### src/rtl/tdc_frame_rx_if.sv
// Signal bundle for the TDC capture-dump receiver: serial input plus the
// parallel byte and frame results it produces.
interface tdc_frame_rx_if #(
    parameter int FRAME_BITS = 128
);
    logic                  rx;
    logic [7:0]            rx_byte;
    logic                  byte_ready;
    logic [FRAME_BITS-1:0] frame;
    logic [7:0]            ones_count;
    logic                  frame_valid;
    logic                  frame_err;
    logic [1:0]            err_code;

    // Source side: drives the serial line, observes the decoded results.
    modport master (
        output rx,
        input  rx_byte, byte_ready, frame, ones_count,
        input  frame_valid, frame_err, err_code
    );

    // Receiver side: consumes the serial line, produces the decoded results.
    modport slave (
        input  rx,
        output rx_byte, byte_ready, frame, ones_count,
        output frame_valid, frame_err, err_code
    );
endinterface

### src/rtl/tdc_frame_rx.sv
// Receive end of the TDC capture dump link: 8N1 UART deserialiser followed by
// a frame parser that rebuilds the capture array from '0'/'1' characters
// terminated by CR LF.
module tdc_frame_rx #(
    parameter int BAUD_DIV   = 868,
    parameter int FRAME_BITS = 128
) (
    input logic           clk100,
    input logic           reset,
    tdc_frame_rx_if.slave bus
);
    localparam logic [11:0] BIT_LAST  = 12'(BAUD_DIV - 1);
    localparam logic [11:0] HALF_LAST = 12'(BAUD_DIV / 2 - 1);
    localparam logic [7:0]  FB8       = 8'(FRAME_BITS);
    localparam logic [7:0]  CH_LF     = 8'h0A;
    localparam logic [7:0]  CH_CR     = 8'h0D;

    typedef enum logic [1:0] {U_IDLE, U_START, U_DATA, U_STOP} uart_state_t;
    typedef enum logic [1:0] {P_HUNT, P_DATA, P_LFWAIT} parse_state_t;

    logic                  rx_meta_reg, rx_sync_reg, rx_prev_reg;
    uart_state_t           ustate_reg;
    logic [11:0]           baud_cnt_reg;
    logic [2:0]            bit_idx_reg;
    logic [7:0]            shift_reg;
    logic [7:0]            rx_byte_reg;
    logic                  byte_ready_reg;
    logic                  stop_err_reg;

    parse_state_t          pstate_reg;
    logic [7:0]            idx_reg;
    logic [7:0]            count_reg;
    logic [FRAME_BITS-1:0] shadow_reg;
    logic [FRAME_BITS-1:0] frame_reg;
    logic [7:0]            ones_reg;
    logic                  frame_valid_reg;
    logic                  frame_err_reg;
    logic [1:0]            err_code_reg;

    logic                  is_data;
    logic                  shadow_we;

    assign is_data   = (rx_byte_reg == 8'h30) || (rx_byte_reg == 8'h31);
    assign shadow_we = byte_ready_reg && !stop_err_reg && (pstate_reg == P_DATA)
                       && is_data && (idx_reg != FB8);

    // Two-flop synchroniser plus a delayed copy for falling-edge detection;
    // idles high so reset never looks like a start bit.
    always_ff @(posedge clk100 or posedge reset) begin
        if (reset) begin
            rx_meta_reg <= 1'b1;
            rx_sync_reg <= 1'b1;
            rx_prev_reg <= 1'b1;
        end else begin
            rx_meta_reg <= bus.rx;
            rx_sync_reg <= rx_meta_reg;
            rx_prev_reg <= rx_sync_reg;
        end
    end

    // UART bit engine: mid-bit sampling after a half-bit start delay.
    always_ff @(posedge clk100 or posedge reset) begin
        if (reset) begin
            ustate_reg     <= U_IDLE;
            baud_cnt_reg   <= '0;
            bit_idx_reg    <= '0;
            shift_reg      <= '0;
            rx_byte_reg    <= '0;
            byte_ready_reg <= 1'b0;
            stop_err_reg   <= 1'b0;
        end else begin
            byte_ready_reg <= 1'b0;
            stop_err_reg   <= 1'b0;
            case (ustate_reg)
                U_IDLE: begin
                    if (rx_prev_reg && !rx_sync_reg) begin
                        ustate_reg   <= U_START;
                        baud_cnt_reg <= '0;
                    end
                end
                U_START: begin
                    if (baud_cnt_reg == HALF_LAST) begin
                        baud_cnt_reg <= '0;
                        bit_idx_reg  <= '0;
                        // A start bit that has gone high again was a glitch.
                        ustate_reg   <= rx_sync_reg ? U_IDLE : U_DATA;
                    end else begin
                        baud_cnt_reg <= baud_cnt_reg + 12'd1;
                    end
                end
                U_DATA: begin
                    if (baud_cnt_reg == BIT_LAST) begin
                        baud_cnt_reg <= '0;
                        shift_reg    <= {rx_sync_reg, shift_reg[7:1]};
                        if (bit_idx_reg == 3'd7) begin
                            ustate_reg <= U_STOP;
                        end else begin
                            bit_idx_reg <= bit_idx_reg + 3'd1;
                        end
                    end else begin
                        baud_cnt_reg <= baud_cnt_reg + 12'd1;
                    end
                end
                U_STOP: begin
                    if (baud_cnt_reg == BIT_LAST) begin
                        baud_cnt_reg <= '0;
                        ustate_reg   <= U_IDLE;
                        if (rx_sync_reg) begin
                            rx_byte_reg    <= shift_reg;
                            byte_ready_reg <= 1'b1;
                        end else begin
                            stop_err_reg   <= 1'b1;
                        end
                    end else begin
                        baud_cnt_reg <= baud_cnt_reg + 12'd1;
                    end
                end
                default: ustate_reg <= U_IDLE;
            endcase
        end
    end

    // Shadow capture array: each bit is written only when the index selects it.
    generate
        for (genvar gi = 0; gi < FRAME_BITS; gi++) begin : g_shadow
            always_ff @(posedge clk100 or posedge reset) begin
                if (reset) begin
                    shadow_reg[gi] <= 1'b0;
                end else if (shadow_we && (idx_reg == 8'(gi))) begin
                    shadow_reg[gi] <= rx_byte_reg[0];
                end
            end
        end
    endgenerate

    // Frame parser: hunts for LF, collects characters, commits on CR LF.
    always_ff @(posedge clk100 or posedge reset) begin
        if (reset) begin
            pstate_reg      <= P_HUNT;
            idx_reg         <= '0;
            count_reg       <= '0;
            frame_reg       <= '0;
            ones_reg        <= '0;
            frame_valid_reg <= 1'b0;
            frame_err_reg   <= 1'b0;
            err_code_reg    <= '0;
        end else begin
            frame_valid_reg <= 1'b0;
            frame_err_reg   <= 1'b0;
            if (stop_err_reg) begin
                if (pstate_reg != P_HUNT) begin
                    frame_err_reg <= 1'b1;
                    err_code_reg  <= 2'd0;
                    pstate_reg    <= P_HUNT;
                end
            end else if (byte_ready_reg) begin
                case (pstate_reg)
                    P_HUNT: begin
                        if (rx_byte_reg == CH_LF) begin
                            pstate_reg <= P_DATA;
                            idx_reg    <= '0;
                            count_reg  <= '0;
                        end
                    end
                    P_DATA: begin
                        if (is_data) begin
                            if (idx_reg == FB8) begin
                                frame_err_reg <= 1'b1;
                                err_code_reg  <= 2'd2;
                                pstate_reg    <= P_HUNT;
                            end else begin
                                idx_reg   <= idx_reg + 8'd1;
                                count_reg <= count_reg + {7'd0, rx_byte_reg[0]};
                            end
                        end else if (rx_byte_reg == CH_CR) begin
                            if (idx_reg == FB8) begin
                                pstate_reg <= P_LFWAIT;
                            end else begin
                                frame_err_reg <= 1'b1;
                                err_code_reg  <= 2'd2;
                                pstate_reg    <= P_HUNT;
                            end
                        end else begin
                            frame_err_reg <= 1'b1;
                            err_code_reg  <= 2'd1;
                            pstate_reg    <= P_HUNT;
                        end
                    end
                    P_LFWAIT: begin
                        if (rx_byte_reg == CH_LF) begin
                            frame_reg       <= shadow_reg;
                            ones_reg        <= count_reg;
                            frame_valid_reg <= 1'b1;
                            pstate_reg      <= P_DATA;
                            idx_reg         <= '0;
                            count_reg       <= '0;
                        end else begin
                            frame_err_reg <= 1'b1;
                            err_code_reg  <= 2'd3;
                            pstate_reg    <= P_HUNT;
                        end
                    end
                    default: pstate_reg <= P_HUNT;
                endcase
            end
        end
    end

    assign bus.rx_byte     = rx_byte_reg;
    assign bus.byte_ready  = byte_ready_reg;
    assign bus.frame       = frame_reg;
    assign bus.ones_count  = ones_reg;
    assign bus.frame_valid = frame_valid_reg;
    assign bus.frame_err   = frame_err_reg;
    assign bus.err_code    = err_code_reg;
endmodule
### src/flat_wrapper.sv
// flat-port wrapper written by rule: the top's interface ports become plain ports
module tdc_frame_rx_flat 
#(
    parameter int BAUD_DIV   = 868,
    parameter int FRAME_BITS = 128
)
  (clk100, reset, bus_rx, bus_rx_byte, bus_byte_ready, bus_frame, bus_ones_count, bus_frame_valid, bus_frame_err, bus_err_code);
  tdc_frame_rx_if #(.FRAME_BITS(FRAME_BITS)) bus_i ();
  input logic clk100;
  input logic reset;
  input wire logic [$bits(bus_i.rx)-1:0] bus_rx;
  output wire logic [$bits(bus_i.rx_byte)-1:0] bus_rx_byte;
  output wire logic [$bits(bus_i.byte_ready)-1:0] bus_byte_ready;
  output wire logic [$bits(bus_i.frame)-1:0] bus_frame;
  output wire logic [$bits(bus_i.ones_count)-1:0] bus_ones_count;
  output wire logic [$bits(bus_i.frame_valid)-1:0] bus_frame_valid;
  output wire logic [$bits(bus_i.frame_err)-1:0] bus_frame_err;
  output wire logic [$bits(bus_i.err_code)-1:0] bus_err_code;
  assign bus_i.rx = bus_rx;
  assign bus_rx_byte = bus_i.rx_byte;
  assign bus_byte_ready = bus_i.byte_ready;
  assign bus_frame = bus_i.frame;
  assign bus_ones_count = bus_i.ones_count;
  assign bus_frame_valid = bus_i.frame_valid;
  assign bus_frame_err = bus_i.frame_err;
  assign bus_err_code = bus_i.err_code;
  tdc_frame_rx #(.BAUD_DIV(BAUD_DIV), .FRAME_BITS(FRAME_BITS)) u_core (.clk100(clk100), .reset(reset), .bus(bus_i));
endmodule
### config.mk
export PLATFORM = ihp-sg13g2
export DESIGN_NAME = tdc_frame_rx_flat
export DESIGN_NICKNAME = d
export VERILOG_FILES = /design/src/rtl/tdc_frame_rx_if.sv /design/src/rtl/tdc_frame_rx.sv /design/src/flat_wrapper.sv
export SDC_FILE = /design/constraint.sdc
export NUM_CORES = 1
export LEC_CHECK = 0
export BUFFER_PORTS_ARGS = -buffer_cell sg13g2_buf_4
export CAP_MARGIN = 10
export CORE_MARGIN = 20
export CORE_UTILIZATION = 55
export CTS_BUF_LIST = sg13g2_buf_8
export DETAILED_ROUTE_END_ITERATION = 16
export PLACE_DENSITY = 0.78
export SLEW_MARGIN = 0
export SYNTH_ARGS = -nofsm -noshare
export SYNTH_HDL_FRONTEND = slang
export SYNTH_SLANG_ARGS = --single-unit
### constraint.sdc
create_clock -name clk100 -period 7.4 [get_ports clk100]
set_input_delay 1.11 -clock clk100 [delete_from_list [all_inputs] [get_ports clk100]]
set_output_delay 1.11 -clock clk100 [all_outputs]
set_load 0.005 [all_outputs]
==> metrics.yaml, run 1 <==
timing:
  rsz0062_at_grt: "false"
  layout_min_cycle_time_ns: 3.04
  max_freq_mhz: 329
  fin_setup_tns_ns: 0
  drv_fanout: 0
  setup_slack_ns: 4.36
  relSlewSlack_pct: 56.9
  finalCritPeriodShare_pct: 41.1
  finalHoldViolCount: 0
  fin_skew_ns: 0.00927
  drv_slew: 0
  max_slew.worst_pin.slew_ns: 1.08
  setup_viol: 0
clock_network:
  clock_latency_ns: 0.29
  clk_pin_slew_ns: 0.03
  h-tree-depth: 3
  cts_resized: 0
  clock_path_buffers: 3
  postCtsSetupBuffers: 0
  cts_tree: "built"
  ctsHoldBuffers: 0
  numCtsBuffers: 50
  cts-root-buf: "buf_8"
  clock_sinks: 324
placement:
  io_buffer_count: 151
  gp_congestion: 0.489
  dp_slack_ns: 4.37
  placed_area_um2: 28100
  hpwlAfterDp_mm: 33.7
  dp.cells: 1274
route:
  drt_iter0_markers: 365
  routed_wl_mm: 45.3
  ant_nets: 0
  drt_first_pass_iters: 5
  wl_per_cell_um: 34.0
  vias: 8804
  route.detailed.vias_per_inst: 6.60
  drc: 0
die:
  fp.coreArea_um2: 47000
  io_pins: 152
  rows: 57
  taps: 0
  fp.dieW_um: 258
  die_height_um: 258
  floorplan.initialDensity_pct: 55.8
  die_area_um2: 66700
global_routing:
  antenna_found_initial: 0
  grt_start_max_net_pins: 9
  grt_pass1_vias: 9505
  grt_usage_pct: 8.91
  grt_overflow: 0
  grt_pass1_wl_mm: 69.2
layout:
  final_cells: 1333
  drive_gt1_share_pct: 20.2
  area_delta_synth_final_pct: 12.6
  final_design_area_no_fill_um2: 29500
  layout.nets: 1329
  n_antenna_cell: 0
  fill_cells: 2142
synthesis:
  synth_cells: 1078
  yosysTopAreaCell: "dfrbpq_1"
  netlist_top_cells_area: "dfrbpq_1 (61%), mux2_1 (20%), nor3_2 (3.5%)"
  yosysSeqAreaShare_pct: 60.6
  synth_top_area_share_pct: 60.6
  ys.flop_type: "dfrbpq_1"
  yosys_warnings: 1
  synth.net_count: 1081
  synth_area_um2: 26200
  synth_commonest_cells: "dfrbpq_1 (324), mux2_1 (283), nor3_1 (77)"
  syn_avg_cell_area_um2: 24.3
  synth_most_common_cell: "dfrbpq_1"
  synth-seq-cells: 324
  ys_types: 32
setup_path:
  worstPathArrival_ns: 3.21
  cp-start-kind: "flip-flop"
  required_ns: 7.57
  cpPeakStageDelay_ns: 0.92
  worstPathCellList: "nor2_1 > nand3_1 > nor4_1 > buf_1 > buf_1 > buf_1 > buf_1 > buf_1 > mux2_1"
  cp_max_fo: 8
  end_kind: "flip-flop"
  cpMostUsedCell: "buf_1"
  slowest_stage: "nor4_1"
  crit_type: "flip-flop to flip-flop"
flow_run:
  maxCapViolCount: 0
power_and_ir_drop:
  p_leak_uw: 1.30
  vdd_drop_max_mv: 1.76
  p_total_uw: 3480
  p_per_area_nw_per_um2: 118
min_path:
  hold_class: "flip-flop to flip-flop"
outcome:
  status: "finished, final reports clean"
[metal layers]
metal   track usage [%]  vias up  routed length, µm
Metal1                -     4571                  -
Metal2             21.6     4087              23500
Metal4            0.131        0               1060
Metal3             14.6      146              20800
Metal5                0        -                  0
[power breakdown]
part           internal, µW  total (µW)  switching [µW]
logic                  25.6        69.1            43.3
registers              2400        2410            17.8
clock network           568         997             428
total                  2990        3480             489
[worst max-delay path: cells and delay by family, from the launching register on]
kind          cells  cell delay (ns)
simple gates      3             1.30
flops             1             0.20
buf+inv           5             1.22
mux               1             0.20
[layout make-up]
class / count / area (µm²) / area share (%)
timing repair buffer: 292 / 3220 / 10.9
inverter: 16 / 87.1 / 0.295
clock buffer: 57 / 1340 / 4.56
sequential: 324 / 15900 / 53.8
multi-input combinational: 642 / 8970 / 30.4
clock inverter: 2 / 14.5 / 0.0492
[cells in the final DEF (no fill, tap or decap), drive strengths merged, types with 8 or more instances in the layout]
cell type / count
or3: 9
mux2: 283
nand4: 12
buf: 349
a21oi: 19
nor3: 133
nor2: 23
nand2: 37
o21ai: 23
nor2b: 13
or2: 13
nand3: 12
dfrbpq: 324
inv: 18
nor4: 11
nand2b: 8
and2: 9
[cell families (layout without fill, tap and decap cells)]
| group | Yosys count | in the layout | synth area share, % |
|---|---|---|---|
| AND/OR/NAND/NOR | 299 | 299 | 12.2 |
| buffers and inverters | 112 | 367 | 5.18 |
| multiplexers | 283 | 283 | 19.6 |
| flip-flops | 324 | 324 | 60.6 |
| XOR/XNOR | 14 | 14 | 0.776 |
| AO/OA/AOI/OAI | 46 | 46 | 1.66 |
[path summary, 6_finish.rpt]
| kind | from | endpoint | slack (ns) | cells after the start |
|---|---|---|---|---|
| min in group asynchronous | reset | u_core.bus.frame_err | 1.09 | 2 |
| worst max register to register | u_core.bus.rx_byte[7] | u_core.bus.frame[96] | 4.36 | 9 |
| worst max-delay path | u_core.bus.rx_byte[7] | u_core.bus.frame[96] | 4.36 | 9 |
| max in group asynchronous | reset | u_core.bus.frame[82] | 5.12 | 7 |
| worst min-delay path | u_core.rx_meta_reg | u_core.rx_sync_reg | 0.20 | 0 |
| worst min register to register | u_core.rx_meta_reg | u_core.rx_sync_reg | 0.20 | 0 |
[through the flow]
step,util (%),hold WS (ns)
floorplan,-,0.184
global placement,59.9,0.186
detailed placement,59.9,0.187
CTS,62.8,0.196
global route,62.8,0.197
finish,62.8,0.197
Power figures use the tool's default switching activity.
==> run 2, diff against run 1 <==
Clock period 7.4 ns to 3 ns, I/O delays scaled along.
==> metrics.yaml, run 2 (synthesized netlist as in run 1, its figures left out) <==
outcome:
  status: "finished, final reports clean"
placement:
  gp_congestion: 0.489
  placed_area_um2: 28200
  hpwlAfterDp_mm: 34.5
  dp.cells: 1282
  io_buffer_count: 151
die:
  taps: 0
  die_area_um2: 66700
  fp.dieW_um: 258
  io_pins: 152
  fp.coreArea_um2: 47000
  floorplan.initialDensity_pct: 55.8
  die_height_um: 258
  rows: 57
timing:
  fin_skew_ns: 0.00696
  layout_min_cycle_time_ns: 2.26
  fin_setup_tns_ns: 0
  drv_fanout: 0
  max_slew.worst_pin.slew_ns: 0.827
  finalHoldViolCount: 0
  finalCritPeriodShare_pct: 75.3
  drv_slew: 0
  rsz0062_at_grt: "false"
  max_freq_mhz: 443
  setup_viol: 0
  relSlewSlack_pct: 67.0
setup_path:
  required_ns: 3.17
  r2r_setup_slack_ns: 0.74
  r2r_start: "u_core.bus.rx_byte[1]"
  regToRegEndpoint: "u_core.shadow_reg[15]"
  rr_worst_depth: 8
  crit_type: "flip-flop to flip-flop"
  end_kind: "flip-flop"
  cp_max_fo: 8
  critPathLaunch: "u_core.bus.rx_byte[1]"
  worstPathArrival_ns: 2.43
  cp-start-kind: "flip-flop"
  endpoint: "u_core.shadow_reg[15]"
flow_run:
  maxCapViolCount: 0
clock_network:
  clock_path_buffers: 3
  h-tree-depth: 3
  cts_resized: 0
  cts-root-buf: "buf_8"
  clk_pin_slew_ns: 0.03
  clock_sinks: 324
  cts_tree: "built"
  numCtsBuffers: 50
  clock_latency_ns: 0.30
  postCtsSetupBuffers: 0
  ctsHoldBuffers: 0
global_routing:
  antenna_found_initial: 0
  grt_overflow: 0
  grt_usage_pct: 9.05
  grt_pass1_vias: 9394
  grt_pass1_wl_mm: 70.0
  grt_start_max_net_pins: 9
power_and_ir_drop:
  p_total_uw: 8580
  p_leak_uw: 1.31
  p_per_area_nw_per_um2: 290
  vdd_drop_max_mv: 5.23
route:
  metal2_length_mm: 24.2
  routed-wl-metal3_mm: 20.9
  drt_first_pass_iters: 4
  wl_metal4_um: 822
  ant_nets: 0
  drc: 0
  routed_wl_mm: 45.8
  drt_iter0_markers: 367
  vias: 8861
  wl_per_cell_um: 34.2
  route.detailed.vias_per_inst: 6.61
layout:
  final_common_cell: "dfrbpq_1"
  fill_cells: 2090
  final_cell_mix: "dfrbpq_1 (324), mux2_1 (283), buf_4 (151)"
  final_cells: 1341
  n_antenna_cell: 0
  area_delta_synth_final_pct: 12.9
  layout.nets: 1337
  drive_gt1_share_pct: 20.3
  final_design_area_no_fill_um2: 29600
min_path:
  hold_class: "flip-flop to flip-flop"
==> run 2: per-stage QoR <==
| stage | util, % | hold slack (ns) | worst slack (ns) |
|---|---|---|---|
| after floorplan | - | 0.184 | 0.933 |
| after global placement | 60.1 | 0.190 | 0.845 |
| after detailed placement | 60.1 | 0.197 | 0.765 |
| after CTS | 63.0 | 0.209 | 0.749 |
| after global routing | 63.0 | 0.208 | 0.560 |
| final | 63.0 | 0.205 | 0.742 |
==> run 2: final cells by class <==
class,instances,area [µm²],share of cell area (%)
Inverter,16,92.5,0.313
Sequential cell,324,15900,53.7
Clock inverter,2,14.5,0.0491
Clock buffer,57,1340,4.55
Multi-Input combinational cell,642,8970,30.3
Timing Repair Buffer,300,3280,11.1
==> run 2: how the worst min path moves through the flow <==
stage | startpoint | to | cells past startpoint
after detailed placement | u_core.rx_meta_reg | u_core.rx_sync_reg | 0
final | u_core.rx_meta_reg | u_core.rx_sync_reg | 0
after floorplan | u_core.rx_meta_reg | u_core.rx_sync_reg | 0
after global placement | u_core.rx_meta_reg | u_core.rx_sync_reg | 0
after CTS | u_core.rx_meta_reg | u_core.rx_sync_reg | 0
after global routing | u_core.rx_meta_reg | u_core.rx_sync_reg | 0
==> run 2: worst max-delay path, cell delays in order (launching register included) <==
cell,delay [ns]
dfrbpq_1,0.21
nand3b_1,0.17
nor3_2,0.21
nand4_1,0.60
buf_2,0.26
buf_1,0.15
buf_1,0.17
nor3_1,0.16
mux2_1,0.19
==> run 2: where the power goes <==
part	switching (µW)	total [µW]	internal, µW
Clock	1050	2450	1400
Sequential	46.3	5960	5910
Combinational	110	174	63.8
==> run 2: routing by layer <==
metal / share of wire [%] / GRT usage (%)
Metal3: 45 / 14.6
Metal4: 1.8 / 0.0721
Metal2: 53 / 22.2
Metal5: 0 / 0
==> run 3, diff against run 2 <==
Settings changed: CORE_UTILIZATION 55 to 54, PLACE_DENSITY 0.78 to 0.8.
Clock period 3 ns to 2 ns, I/O delays scaled along.
==> metrics.yaml, run 3 (synthesized netlist as in run 1, its figures left out) <==
outcome:
  status: "finished, final reports clean"
route:
  route.detailed.vias_per_inst: 6.64
  drt_first_pass_iters: 4
  drc: 0
  ant_nets: 0
  routed_wl_mm: 47.0
  drt_iter0_markers: 351
  wl_per_cell_um: 34.6
  vias: 9018
die:
  floorplan.initialDensity_pct: 55.3
  die_height_um: 260
  rows: 57
  fp.dieW_um: 260
  io_pins: 152
  die_area_um2: 67700
  taps: 0
  fp.coreArea_um2: 47400
global_routing:
  grt_start_max_net_pins: 9
  grt_pass1_vias: 9544
  grt_pass1_wl_mm: 71.7
  grt_overflow: 0
  grt_usage_pct: 9.01
  antenna_found_initial: 0
layout:
  final_cells: 1359
  fill_cells: 2143
  n_antenna_cell: 0
  final_design_area_no_fill_um2: 29800
  final_common_cell: "dfrbpq_1"
  area_delta_synth_final_pct: 13.8
  final_cell_mix: "dfrbpq_1 (324), mux2_1 (283), buf_4 (153)"
  layout.nets: 1356
  drive_gt1_share_pct: 21.5
setup_path:
  path_buf_inv: 3
  crit_type: "flip-flop to flip-flop"
  regToRegEndpoint: "u_core.shadow_reg[15]"
  worstPathCellList: "nor2b_1 > nor2b_1 > nand4_1 > buf_8 > buf_1 > buf_1 > nor3_1 > mux2_1"
  worstPathArrival_ns: 1.98
  end_kind: "flip-flop"
  endpoint: "u_core.shadow_reg[15]"
  cp_max_fo: 8
  cp-start-kind: "flip-flop"
  r2r_setup_slack_ns: 0.19
  critPathLaunch: "u_core.pstate_reg[0]"
  slowest_stage: "dfrbpq_1"
  r2r_start: "u_core.pstate_reg[0]"
  rr_worst_depth: 8
  cpPeakStageDelay_ns: 0.24
  required_ns: 2.17
  cp_top_family: "simple AND/OR/NAND/NOR gates"
  cp_num_cells: 8
clock_network:
  clock_sinks: 324
  clock_path_buffers: 3
  clock_latency_ns: 0.30
  h-tree-depth: 3
  cts-root-buf: "buf_8"
  cts_tree: "built"
  postCtsSetupBuffers: 0
  clk_pin_slew_ns: 0.03
  numCtsBuffers: 50
timing:
  rsz0062_at_grt: "false"
  finalHoldViolCount: 0
  finalCritPeriodShare_pct: 90.5
  layout_min_cycle_time_ns: 1.81
  drv_slew: 0
  fin_setup_tns_ns: 0
  relSlewSlack_pct: 79.9
  drv_fanout: 0
  max_freq_mhz: 553
  fin_skew_ns: 0.0102
  max_slew.worst_pin.slew_ns: 0.503
  setup_viol: 0
placement:
  dp.cells: 1301
  placed_area_um2: 28500
  hpwlAfterDp_mm: 35.4
  gp_congestion: 0.554
  io_buffer_count: 151
power_and_ir_drop:
  p_total_uw: 12900
  p_leak_uw: 1.31
  p_per_area_nw_per_um2: 432
  vdd_drop_max_mv: 5.97
min_path:
  hold_class: "input pin to flip-flop"
flow_run:
  maxCapViolCount: 0
[run 3: per-stage QoR]
step / hold WS (ns) / utilization (%) / setup slack [ns]
floorplan: 0.184 / - / 0.0830
global placement: 0.185 / 60.1 / 0.220
detailed placement: 0.186 / 60.1 / 0.122
CTS: 0.101 / 62.9 / 0.0955
global route: 0.101 / 63.0 / 0.0506
finish: 0.125 / 63.0 / 0.190
[run 3: worst min path at each step]
stage	from	to	slack, ns	cells past startpoint
floorplan	u_core.rx_meta_reg	u_core.rx_sync_reg	0.18	0
global placement	u_core.rx_meta_reg	u_core.rx_sync_reg	0.18	0
detailed placement	u_core.rx_meta_reg	u_core.rx_sync_reg	0.19	0
CTS	bus_rx	u_core.rx_meta_reg	0.10	2
global route	bus_rx	u_core.rx_meta_reg	0.10	2
finish	bus_rx	u_core.rx_meta_reg	0.13	2
[run 3: cell type report]
type                    instances  area (µm²)  share of cell area (%)
flip-flops and latches        324       15900                    53.2
multi-input cells             642        8980                    30.1
repair buffers                319        3520                    11.8
clock buffers                  57        1340                    4.51
inverters                      16        92.5                   0.310
clock inverters                 1        10.9                  0.0365
[run 3: layer usage]
layer,vias to the layer above,routed length (µm),GRT usage [%]
Metal5,-,0,0
Metal4,0,976,0.0635
Metal3,162,21100,14.5
Metal2,4218,24900,22.3
Metal1,4638,-,-
[run 3: repair_timing]
| action | CTS | global route |
|---|---|---|
| resized for setup | 0 | 1 |
| hold buffers | 0 | 0 |
| setup endpoints to repair | 0 | 8 |
[run 3: report_power, final]
part	switching, µW	internal (µW)
sequential	68.2	8860
clock	1590	2100
combinational	161	98.1
total	1820	11100
